===== config.mk =====
export PLATFORM = asap7
export DESIGN_NAME = fq_writer
export DESIGN_NICKNAME = d
export VERILOG_FILES = /design/src/rtl/iommu_pkg.sv /design/src/rtl/fq_writer.sv
export SDC_FILE = /design/constraint.sdc
export NUM_CORES = 1
export LEC_CHECK = 0
export BUFFER_PORTS_ARGS = -buffer_cell BUFx2_ASAP7_75t_R
export CORE_MARGIN = 2
export CORE_UTILIZATION = 40
export CORNER = TC
export CTS_CLUSTER_SIZE = 10
export DETAILED_ROUTE_END_ITERATION = 12
export GPL_TIMING_DRIVEN = 0
export PLACE_DENSITY = 0.73
export RECOVER_POWER = 50
export SLEW_MARGIN = 30
export SYNTH_ARGS = -nofsm -noshare
export SYNTH_HDL_FRONTEND = slang
export SYNTH_SLANG_ARGS = --single-unit

===== constraint.sdc =====
# times in ps, capacitances in fF
create_clock -name clk_i -period 910 [get_ports clk_i]
set_input_delay 136.5 -clock clk_i [delete_from_list [all_inputs] [get_ports clk_i]]
set_output_delay 136.5 -clock clk_i [all_outputs]
set_load 1 [all_outputs]

===== src/rtl/iommu_pkg.sv =====
// Shared IOMMU definitions: the 256-bit fault-queue record layout and the
// CAUSE / TTYP encodings used when building records.
package iommu_pkg;

   typedef struct packed {
      logic [63:0] iotval2;
      logic [63:0] iotval;
      logic [31:0] rsvd;
      logic [31:0] custom;
      logic [23:0] did;
      logic [5:0]  ttyp;
      logic        priv;
      logic        pv;
      logic [19:0] pid;
      logic [11:0] cause;
   } fq_record_t;

   localparam logic [11:0] CAUSE_INST_ACCESS_FAULT     = 12'd1;
   localparam logic [11:0] CAUSE_LOAD_ADDR_MISALIGNED  = 12'd4;
   localparam logic [11:0] CAUSE_LOAD_ACCESS_FAULT     = 12'd5;
   localparam logic [11:0] CAUSE_STORE_ADDR_MISALIGNED = 12'd6;
   localparam logic [11:0] CAUSE_STORE_ACCESS_FAULT    = 12'd7;
   localparam logic [11:0] CAUSE_INST_PAGE_FAULT       = 12'd12;
   localparam logic [11:0] CAUSE_LOAD_PAGE_FAULT       = 12'd13;
   localparam logic [11:0] CAUSE_STORE_PAGE_FAULT      = 12'd15;
   localparam logic [11:0] CAUSE_INST_GUEST_PAGE_FAULT = 12'd20;
   localparam logic [11:0] CAUSE_LOAD_GUEST_PAGE_FAULT = 12'd21;
   localparam logic [11:0] CAUSE_STORE_GUEST_PAGE_FAULT = 12'd23;
   localparam logic [11:0] CAUSE_ALL_INB_DISALLOWED    = 12'd256;
   localparam logic [11:0] CAUSE_DDT_LOAD_FAULT        = 12'd257;
   localparam logic [11:0] CAUSE_DDT_ENTRY_INVALID     = 12'd258;
   localparam logic [11:0] CAUSE_DDT_MISCONFIGURED     = 12'd259;
   localparam logic [11:0] CAUSE_TTYP_DISALLOWED       = 12'd260;

   localparam logic [5:0] TTYP_NONE          = 6'd0;
   localparam logic [5:0] TTYP_UADDR_RD_EXEC = 6'd1;
   localparam logic [5:0] TTYP_UADDR_RD      = 6'd2;
   localparam logic [5:0] TTYP_UADDR_WR      = 6'd3;
   localparam logic [5:0] TTYP_TADDR_RD_EXEC = 6'd5;
   localparam logic [5:0] TTYP_TADDR_RD      = 6'd6;
   localparam logic [5:0] TTYP_TADDR_WR      = 6'd7;
   localparam logic [5:0] TTYP_PCIE_ATS_REQ  = 6'd8;
   localparam logic [5:0] TTYP_PCIE_MSG_REQ  = 6'd9;

endpackage


===== src/rtl/fq_writer.sv =====
// Fault-queue writer: accepts one fault record at a time and writes it as
// four 64-bit beats to the in-memory circular queue, then advances the tail.
module fq_writer
   import iommu_pkg::*;
#(
   parameter int unsigned ADDR_W = 56
) (
   input  logic              clk_i,
   input  logic              rst_ni,
   input  logic              fq_en_i,
   input  logic [43:0]       fq_ppn_i,
   input  logic [4:0]        fq_log2szm1_i,
   input  logic [31:0]       fq_head_i,
   input  logic              fault_valid_i,
   output logic              fault_ready_o,
   input  logic [255:0]      fault_rec_i,
   output logic              mem_req_o,
   input  logic              mem_gnt_i,
   output logic [ADDR_W-1:0] mem_addr_o,
   output logic [63:0]       mem_wdata_o,
   output logic              mem_last_o,
   input  logic              mem_rsp_valid_i,
   input  logic              mem_rsp_err_i,
   output logic [31:0]       fq_tail_o,
   output logic              fq_on_o,
   output logic              fqof_o,
   output logic              fqmf_o,
   output logic              fip_o,
   input  logic              fqof_clr_i,
   input  logic              fqmf_clr_i,
   input  logic              fip_clr_i
);

   typedef enum logic [1:0] {
      S_IDLE  = 2'd0,
      S_WRITE = 2'd1,
      S_RESP  = 2'd2
   } fq_writer_state_e;

   fq_writer_state_e state_q, state_d;
   logic [1:0]       beat_q, beat_d;
   logic [31:0]      tail_q, tail_d;
   fq_record_t       rec_q, rec_d;
   logic             fq_on_q;
   logic             fqof_q, fqof_d;
   logic             fqmf_q, fqmf_d;
   logic             fip_q, fip_d;

   logic             ready;
   logic             ofSet, mfSet, ipSet;
   logic [31:0]      sizeMask;
   logic [31:0]      tailInc;
   logic             full;

   // Queue holds 2^(log2szm1+1) entries, so the index mask is that many low ones.
   assign sizeMask = 32'hFFFF_FFFF >> (5'd31 - fq_log2szm1_i);
   assign tailInc  = (tail_q + 32'd1) & sizeMask;
   assign full     = (tailInc == (fq_head_i & sizeMask));

   always_comb begin
      state_d   = state_q;
      beat_d    = beat_q;
      tail_d    = tail_q;
      rec_d     = rec_q;
      ofSet     = 1'b0;
      mfSet     = 1'b0;
      ipSet     = 1'b0;
      ready     = (state_q == S_IDLE) && fq_on_q && fq_en_i;
      mem_req_o = 1'b0;
      mem_last_o = 1'b0;

      case (state_q)
         S_IDLE: begin
            if (fault_valid_i && ready) begin
               rec_d = fq_record_t'(fault_rec_i);
               if (full) begin
                  ofSet = 1'b1;
               end else if (!fqof_q && !fqmf_q) begin
                  state_d = S_WRITE;
                  beat_d  = 2'd0;
               end
            end
         end
         S_WRITE: begin
            mem_req_o  = 1'b1;
            mem_last_o = (beat_q == 2'd3);
            if (mem_gnt_i) begin
               beat_d = beat_q + 2'd1;
               if (beat_q == 2'd3) begin
                  state_d = S_RESP;
               end
            end
         end
         S_RESP: begin
            if (mem_rsp_valid_i) begin
               state_d = S_IDLE;
               if (mem_rsp_err_i) begin
                  mfSet = 1'b1;
               end else if (fq_en_i) begin
                  tail_d = tailInc;
                  ipSet  = 1'b1;
               end
            end
         end
         default: begin
            state_d = S_IDLE;
         end
      endcase

      // A disabled queue always restarts from index 0, even mid-record.
      if (!fq_en_i) begin
         tail_d = '0;
      end

      fqof_d = ofSet | (fqof_q & ~fqof_clr_i);
      fqmf_d = mfSet | (fqmf_q & ~fqmf_clr_i);
      fip_d  = ipSet | (fip_q & ~fip_clr_i);
   end

   always_ff @(posedge clk_i) begin
      if (!rst_ni) begin
         state_q <= S_IDLE;
         beat_q  <= '0;
         tail_q  <= '0;
         rec_q   <= '0;
         fq_on_q <= 1'b0;
         fqof_q  <= 1'b0;
         fqmf_q  <= 1'b0;
         fip_q   <= 1'b0;
      end else begin
         state_q <= state_d;
         beat_q  <= beat_d;
         tail_q  <= tail_d;
         rec_q   <= rec_d;
         fq_on_q <= fq_en_i;
         fqof_q  <= fqof_d;
         fqmf_q  <= fqmf_d;
         fip_q   <= fip_d;
      end
   end

   assign fault_ready_o = ready;
   assign mem_addr_o    = ADDR_W'({fq_ppn_i, 12'h000}) + ADDR_W'({tail_q, 5'b00000})
                        + ADDR_W'({beat_q, 3'b000});
   assign mem_wdata_o   = rec_q[64*beat_q +: 64];
   assign fq_tail_o     = tail_q;
   assign fq_on_o       = fq_on_q;
   assign fqof_o        = fqof_q;
   assign fqmf_o        = fqmf_q;
   assign fip_o         = fip_q;

endmodule


==> results.toml, run 1 <==
[placement]
gp_congestion = 0.644
dpl.hpwl_um = 7130
place_area_sq_um = 297
dp_slack_ps = 201
io_buffers = 499

[synthesis]
ys_ff_latch = 296
syn_area_sq_um = 254
yosysWarnings = 1
async_flop_share_pct = 0
netlist-cell-type-count = 42
yosys.area.top_type_share_pct = 34.0
ys_seq_area_share_pct = 34.0
synth_common_cells = "340 x OA211x2, 311 x AO21x1, 296 x DFFHQNx1, 236 x NAND2x1, 207 x INVx1"
synthTopCellsByArea = "DFFHQNx1 34%, OA211x2 16%, AO21x1 11%"
avgSynthCellArea_sq_um = 0.122
synth_ff_type = "DFFHQNx1"
netlist_instances = 2072
yosysTopAreaCell = "DFFHQNx1"
synth.most_common_cell = "OA211x2"

[cts]
postCtsSetupRepairBufs = 0
path_clk_slew_ps = 10
cts_sinks = 296
cts-buffers-inserted = 35
cts_max_path_buffers = 3
cts-htree-levels = 2
cts_tree = "done"
postCtsResizedCells = 0
postCtsHoldBufs = 0
worstSkewPairLatency_ps = 90
clk_root_buffer_cell = "BUFx8"

[detailed_routing]
wl_um = 8780
viasPerCell = 7.96
post_drt_wl_per_cell_um = 3.09
dr.pass1.iters = 6
route.vias.total = 22607
antenna_left = 0
drcViolationCount = 0
drt-initial-drc-count = 591

[timing]
skew_ps = 8.09
setup_ws_ps = 151
hold_viol = 0
rsz0062_at_grt = "false"
finalCritPeriodShare_pct = 83.4
max_freq_ghz = 1.32
worstMarginPinSlew_ps = 69.9
worst_slew_margin_rel_pct = 78.1
slew_violations = 0
setup_viol = 0
fin_setup_tns_ps = 0
min_period_ps = 759

[setup_path]
worstRegToRegCells = 12
rr_endpoint = "beat_q[1]"
endpoint_kind = "primary output"
worstSetupStartpointType = "flip-flop"
cp_data_required_time_ps = 774
worstReg2RegStart = "fq_tail_o[0]"
crit_arrival_ps = 622
crit_type = "flip-flop to primary output"
path_max_fanout = 9
startpoint = "fq_tail_o[7]"
r2r_slack_ps = 330

[cells_and_area]
drive_gt1_share_pct = 49.9
design_area_sq_um = 308
fillers = 3227
area_growth_pct = 21.2
diodes = 0
final_nets = 2958

[die]
dieArea_sq_um = 852
initial_utilization_pct = 40.7
die_height_um = 29.2
die_w_um = 29.2
core_area_sq_um = 624
fp-row-count = 92
io_pins = 506

[min_path]
holdPathEnd = "state_q[0]"
min_path_cells = 1
hp-class = "flip-flop to flip-flop"
min_from = "state_q[0]"

[grt]
grtUsageTotal_pct = 11.8
grt_pass1_wl_um = 12500
grt_pass1_vias = 20598
overflow = 0
grt_max_degree = 11

[run]
cap_violations = 0

[power]
power_leakage_uw = 0.307
vdd_ir_drop_max_uv = 1410
power.density_nw_per_um2 = 3090

[run_status]
status = "completed"
cell type report:
class	count	area, sq um	share of cell area [%]
sequential	296	86.3	28.1
tie	3	0.131	0.0427
tap	231	6.74	2.19
inverter	207	9.05	2.94
clock buffer	35	10.5	3.41
multi-input combinational	1377	144	46.9
clock inverter	2	0.219	0.0711
timing repair buffer	499	36.4	11.8
buffer	191	14.0	4.55
per-stage QoR:
stage | hold slack (ps) | utilization [%] | std cells | power, uW
floorplan | 60.2 | - | 2074 | 504
global placement | 64.0 | 47.6 | 2804 | 554
CTS | 65.1 | 49.3 | 2841 | 952
global route | 66.4 | 49.3 | 2841 | 971
detailed placement | 64.8 | 47.6 | 2804 | 555
finish | 65.8 | 49.3 | 2841 | 950
kinds of logic after synthesis:
logic type / after synthesis / synth area share (%)
other: 1 / 0.0172
adder cells (fa/ha/maj): 18 / 0.960
buffers and inverters: 398 / 9.11
AND/OR/NAND/NOR: 501 / 17.9
flip-flops: 296 / 34.0
AO/OA/AOI/OAI: 747 / 31.0
XOR/XNOR: 111 / 7.02
report_power, final:
part | total, uW | switching (uW) | internal [uW]
clock network | 403 | 159 | 244
logic | 134 | 63.0 | 70.8
registers | 414 | 6.79 | 407
total | 950 | 228 | 722
state kept, by name, summed over array words and instances (netlist names):
signal,cells
fq_tail_o,32
fip_o,1
fq_on_o,1
rec_q,256
fqof_o,1
beat_q,2
state_q,2
fqmf_o,1
layer usage:
metal | track usage, % | vias up | routed length [um] | share of wire, %
M1 | - | 8237 | - | -
M3 | 21.7 | 1947 | 3760 | 43
M7 | 0 | - | 0 | 0
M4 | 6.04 | 453 | 1330 | 15
M2 | 24.9 | 11962 | 3010 | 34
M6 | 0 | 0 | 3 | 0.034
M5 | 5.34 | 8 | 677 | 7.7
worst max-delay path by stage:
stage | end | slack (ps) | cells after the start
2_1_floorplan | mem_addr_o[48] | 276 | 13
3_3_place_gp | mem_addr_o[48] | 207 | 15
3_5_place_dp | mem_addr_o[48] | 201 | 15
4_1_cts | mem_addr_o[48] | 150 | 16
5_1_grt | mem_addr_o[48] | 128 | 16
6_report | mem_addr_o[48] | 151 | 16
placed cells by master, fill, tap and decap left out, types with 2 or more instances in the layout:
| cell | n |
|---|---|
| OR5x1 | 8 |
| XOR2x2 | 23 |
| DFFHQNx1 | 296 |
| OR4x1 | 18 |
| AO21x1 | 311 |
| BUFx2 | 688 |
| AOI211x1 | 2 |
| OAI22x1 | 2 |
| AND4x1 | 18 |
| OR2x2 | 19 |
| XNOR2x2 | 87 |
| AND2x2 | 44 |
| BUFx16f | 30 |
| NOR3x1 | 4 |
| OA33x2 | 2 |
| OA21x2 | 35 |
| OAI21x1 | 16 |
| MAJx2 | 17 |
| BUFx8 | 5 |
| NAND3x1 | 2 |
| NOR2x1 | 79 |
| AOI21x1 | 13 |
| AND5x1 | 10 |
| TIELOx1 | 3 |
| OR3x1 | 30 |
| AND3x1 | 32 |
| AO32x1 | 7 |
| AOI22x1 | 5 |
| NAND2x1 | 236 |
| AO22x1 | 5 |
| AO222x2 | 3 |
| OA211x2 | 340 |
| OA31x2 | 2 |
| INVx1 | 207 |
worst max-delay path: stages (launching register included):
cell      delay (ps)
DFFHQNx1          49
BUFx2             33
INVx1             22
AND2x2            28
FAx1              29
INVx1             17
MAJx2             30
MAJx2             33
AO21x1            34
AOI221x1          36
OAI21x1           24
AO21x1            39
AO21x1            30
MAJx2             38
AND5x1            32
XOR2x2            33
BUFx2             18
Note: power is estimated with default switching activity, not from simulation.
==> run 2, diff against run 1 <==
--- a/config.mk
+++ b/config.mk
@@ -12,7 +12,7 @@
 export CTS_CLUSTER_SIZE = 10
 export DETAILED_ROUTE_END_ITERATION = 12
 export GPL_TIMING_DRIVEN = 0
-export PLACE_DENSITY = 0.73
+export PLACE_DENSITY = 0.75
 export RECOVER_POWER = 50
 export SLEW_MARGIN = 30
 export SYNTH_ARGS = -nofsm -noshare
==> constraint.sdc (replaced) <==
# times in ps, capacitances in fF
create_clock -name clk_i -period 630 [get_ports clk_i]
set_input_delay 94.5 -clock clk_i [delete_from_list [all_inputs] [get_ports clk_i]]
set_output_delay 94.5 -clock clk_i [all_outputs]
set_load 1 [all_outputs]
==> run 2 against run 1 <==
  * The run now ends with setup timing unresolved
  * Worst hold slack lost 36 ps
  * Critical path depth is the same
  * Design area grew 1.2%
  * Combinational power grew 45%
  * Critical endpoint unchanged
  * Largest cell class unchanged
==> results.toml, run 2 (synthesized netlist as in run 1, its figures left out) <==
[run_status]
status = "finished, violations left"
violations = "setup timing"

[timing]
max_freq_ghz = 1.56
skew_ps = 10.5
worstMarginPinSlew_ps = 73.5
finalCritPeriodShare_pct = 102
fin_setup_tns_ps = -90.4
setup_viol = 10
min_period_ps = 642
hold_viol = 0
slew_violations = 0
rsz0062_at_grt = "true"
worst_slew_margin_rel_pct = 77.0
setup_ws_ps = -12.1

[power]
power_switching_uw = 342
power.density_nw_per_um2 = 4470
comb_power_share_pct = 14.0
power_leakage_uw = 0.314
power_frac_seq_pct = 42.9
p_int_uw = 1050
switching_share_pct = 24.6
vdd_ir_drop_max_uv = 2980
clockPowerShare_pct = 43.1

[cts]
clk_root_buffer_cell = "BUFx8"
worstSkewPairLatency_ps = 93
cts-buffers-inserted = 35
cts_sinks = 296
cts-htree-levels = 2
path_clk_slew_ps = 11
cts_max_path_buffers = 3
cts_tree = "done"

[setup_path]
crit_type = "flip-flop to primary output"
worstSetupStartpointType = "flip-flop"
crit_arrival_ps = 548
cp_data_required_time_ps = 536
endpoint_kind = "primary output"
startpoint = "fq_tail_o[7]"
worstReg2RegStart = "fq_tail_o[7]"
path_max_fanout = 7

[grt]
grt_pass1_vias = 20479
grt_pass1_wl_um = 12500
grtUsageTotal_pct = 11.8
grt_max_degree = 11
overflow = 0

[placement]
post-place-cells = 2804
dpl.hpwl_um = 7060
place_area_sq_um = 297
dp_slack_ps = 0.272
io_buffers = 499
gp_congestion = 0.657

[cells_and_area]
fin_cells = 2863
final_cell_mix = "676 x BUFx2, 340 x OA211x2, 309 x AO21x1, 296 x DFFHQNx1, 236 x NAND2x1"
area_growth_pct = 22.7
final_nets = 2978
design_area_sq_um = 311
largest_reg_flops = 256
largest_register = "rec_q"
final_common_cell = "BUFx2"
diodes = 0
drive_gt1_share_pct = 50.6
fin_util_pct = 49.9
fillers = 3114

[detailed_routing]
dr.pass1.iters = 6
drcViolationCount = 0
route.vias.total = 22643
wl_um = 8790
drt-initial-drc-count = 541
antenna_left = 0
post_drt_wl_per_cell_um = 3.07
viasPerCell = 7.91

[die]
fp-row-count = 92
core_area_sq_um = 624
die_w_um = 29.2
die_height_um = 29.2
dieArea_sq_um = 852
initial_utilization_pct = 40.7
io_pins = 506

[min_path]
hp-class = "primary input to flip-flop"
min_from = "fqmf_clr_i"

[run]
cap_violations = 0
-- run 2: layer usage --
layer / GRT usage [%] / vias up / wire length, um
M6: 0 / 2 / 0
M2: 25.1 / 11911 / 2970
M1: - / 8283 / -
M5: 5.93 / 10 / 737
M3: 21.4 / 2000 / 3710
M4: 5.76 / 437 / 1360
M7: 0.0847 / - / 7
-- run 2: power by group through the flow --
stage / clock (uW) / combinational (uW) / sequential, uW
2_1_floorplan: 0 / 118 / 610
5_1_grt: 623 / 202 / 598
3_3_place_gp: 0 / 189 / 610
3_5_place_dp: 0 / 191 / 611
6_report: 600 / 194 / 597
4_1_cts: 602 / 193 / 598
-- run 2: final cells by class --
cell class | instances | area, sq um | share of cell area [%]
clock inverter | 4 | 1.27 | 0.408
tap | 231 | 6.74 | 2.16
clock buffer | 35 | 10.5 | 3.37
tie | 3 | 0.131 | 0.0422
timing repair buffer | 520 | 38.3 | 12.3
multi-input combinational | 1378 | 145 | 46.6
sequential | 296 | 86.3 | 27.7
inverter | 207 | 9.16 | 2.94
buffer | 189 | 13.9 | 4.46
-- run 2: stage by stage --
step | power (uW) | hold slack [ps]
after detailed placement | 801 | 65.0
after floorplan | 727 | 60.2
final | 1390 | 29.8
after global placement | 800 | 64.0
after CTS | 1390 | 23.8
after global routing | 1420 | 23.9
-- run 2: path summary, 6_finish.rpt --
check                   endpoint  cells past startpoint  slack, ps
hold / removal            fqmf_o                      3         30
setup reg to reg       beat_q[1]                     14         51
setup / recovery  mem_addr_o[48]                     16        -12
hold reg to reg       state_q[0]                      1         65
-- run 2: repair_timing --
action	CTS	global route
hold buffers	0	0
resized for setup	26	5
hold endpoints to repair	0	0
cloned	1	0
pin swaps	25	20
setup buffers	14	8
setup endpoints to repair	20	18
-- run 2: worst max-delay path: stages (launching register included) --
cell and delay (ps):
DFFHQNx1 53, BUFx6f 21, INVx4 7, AND2x4 18, FAx1 25, INVx1 17
MAJx2 30, MAJx2 29, AO21x2 30, AOI221x1 26, OAI21x1 19, AO21x2 31
AO21x1 24, MAJx2 41, AND5x2 30, XOR2x2 32, BUFx3 17
==> run 3, diff against run 2 <==
--- a/config.mk
+++ b/config.mk
@@ -13,7 +13,7 @@
 export DETAILED_ROUTE_END_ITERATION = 12
 export GPL_TIMING_DRIVEN = 0
 export PLACE_DENSITY = 0.75
-export RECOVER_POWER = 50
+export RECOVER_POWER = 25
 export SLEW_MARGIN = 30
 export SYNTH_ARGS = -nofsm -noshare
 export SYNTH_HDL_FRONTEND = slang
==> run 3 against run 2 <==
  * The flow still finishes with violations (setup timing)
  * Sequential share of layout area barely moved
  * Critical path depth did not move
  * Global-route usage is the same
  * Clock power hardly changed
  * Via count is 0.21% higher
  * Sequential cell count unchanged
  * Total power unchanged
  * Critical path type unchanged
  * Critical endpoint unchanged
  * Largest cell class unchanged
==> results.toml, run 3 (synthesized netlist as in run 1, its figures left out) <==
[run_status]
status = "finished, violations left"
violations = "setup timing"

[setup_path]
endpoint_kind = "primary output"
path_cells = "BUFx6f -> INVx4 -> AND2x4 -> FAx1 -> INVx1 -> MAJx2 -> MAJx2 -> AO21x2 -> AOI221x1 -> OAI21x1 -> AO21x2 -> AO21x1 -> MAJx2 -> AND5x2 -> XOR2x2 -> BUFx3"
worstReg2RegStart = "fq_tail_o[7]"
cp_data_required_time_ps = 536
crit_top_cell = "MAJx2"
worstRegToRegCells = 14
critical_path_buf_inv_count = 4
path_max_fanout = 7
crit_arrival_ps = 547
crit_family = "compound AO/OA/AOI/OAI gates"
r2r_slack_ps = 48
crit_path_top_delay_cell = "DFFHQNx1"
startpoint = "fq_tail_o[7]"
worstSetupPathDepth = 16
crit_type = "flip-flop to primary output"
cp_slowest_stage_delay_ps = 53
worstSetupStartpointType = "flip-flop"

[timing]
max_freq_ghz = 1.56
finalCritPeriodShare_pct = 102
setup_ws_ps = -11.7
min_period_ps = 642
worstMarginPinSlew_ps = 73.5
skew_ps = 10.3
setup_viol = 10
rsz0062_at_grt = "true"
worst_slew_margin_rel_pct = 77.0
slew_violations = 0
hold_viol = 0

[cells_and_area]
final_nets = 2978
final_common_cell = "BUFx2"
area_growth_pct = 22.7
fin_cells = 2863
final_cell_mix = "675 x BUFx2, 340 x OA211x2, 309 x AO21x1, 296 x DFFHQNx1, 236 x NAND2x1"
largest_reg_flops = 256
drive_gt1_share_pct = 50.6
largest_register = "rec_q"
diodes = 0

[die]
core_area_sq_um = 624
fp-row-count = 92
dieArea_sq_um = 852
die_height_um = 29.2
initial_utilization_pct = 40.7
die_w_um = 29.2
io_pins = 506

[grt]
grt_max_degree = 11
grtUsageTotal_pct = 11.8
grt_pass1_vias = 20479
grt_pass1_wl_um = 12500
overflow = 0

[detailed_routing]
drt-initial-drc-count = 533
drcViolationCount = 0
dr.pass1.iters = 4
antenna_left = 0
route.vias.total = 22690
post_drt_wl_per_cell_um = 3.07
viasPerCell = 7.93
wl_um = 8790

[min_path]
hp-class = "primary input to flip-flop"
min_path_cells = 3
min_from = "fqmf_clr_i"

[cts]
postCtsHoldBufs = 0
path_clk_slew_ps = 11
clk_root_buffer_cell = "BUFx8"
cts-htree-levels = 2
worstSkewPairLatency_ps = 93
cts_sinks = 296
cts_max_path_buffers = 3
cts_tree = "done"
cts-buffers-inserted = 35

[placement]
gp_congestion = 0.657
dpl.hpwl_um = 7060
io_buffers = 499
post-place-cells = 2804
dp_slack_ps = 0.272

[run]
cap_violations = 0

[power]
vdd_ir_drop_max_uv = 2990
power_leakage_uw = 0.314
power.density_nw_per_um2 = 4470
==> run 3: cell count changes in the layout (fill, tap and decap cells not counted) <==
| cell | previous run | this run |
|---|---|---|
| BUFx3 | 32 | 33 |
| BUFx2 | 676 | 675 |
==> run 3: worst paths after layout <==
path,to
max,mem_addr_o[48]
min,fqmf_o
max reg2reg,beat_q[1]
min reg2reg,state_q[0]
==> run 3: layout make-up <==
type	count	area, sq um
fill	3113	312
multi-input combinational	1378	145
sequential	296	86.3
timing repair buffer	520	38.4
buffer	189	13.9
clock buffer	35	10.5
inverter	207	9.16
tap	231	6.74
clock inverter	4	1.27
tie	3	0.131
==> run 3: timing repair <==
| item | CTS | global route |
|---|---|---|
| resized for setup | 26 | 5 |
| setup endpoints to repair | 20 | 18 |
| pin swaps | 25 | 20 |
| setup buffers | 14 | 8 |
| gates cloned | 1 | 0 |
==> run 3: per-stage QoR <==
stage / instance area [sq um] / utilization [%] / power [uW] / hold WS (ps) / TNS [ps]
after detailed placement: 297 / 47.6 / 801 / 65.0 / 0
after global routing: 311 / 49.9 / 1420 / 23.9 / -307
final: 311 / 49.9 / 1390 / 29.5 / -86.0
after global placement: 297 / 47.6 / 800 / 64.0 / 0
after CTS: 311 / 49.9 / 1390 / 23.8 / -206
after floorplan: 254 / - / 727 / 60.2 / 0
==> run 3: where the power goes <==
group          internal [uW]  leakage [uW]  switching [uW]  total [uW]
Sequential               588        0.0653            9.88         597
Clock                    358        0.0176             241         600
Combinational            103         0.231            91.2         194
Total                   1050         0.314             342        1390
==> run 3: tightest hold or removal path: cells and delay by family <==
| kind | cells | cell delay [ps] |
|---|---|---|
| buffers and inverters | 1 | 14 |
| AOI/OAI and AO/OA | 1 | 7 |
| and+or+nand+nor | 1 | 18 |
==> run 3: layer usage <==
metal	vias up	track usage (%)	routed length, um
M2	11964	25.1	2980
M7	-	0.0847	7
M4	436	5.76	1350
M5	10	5.93	741
M1	8282	-	-
M6	2	0	0
M3	1996	21.4	3710
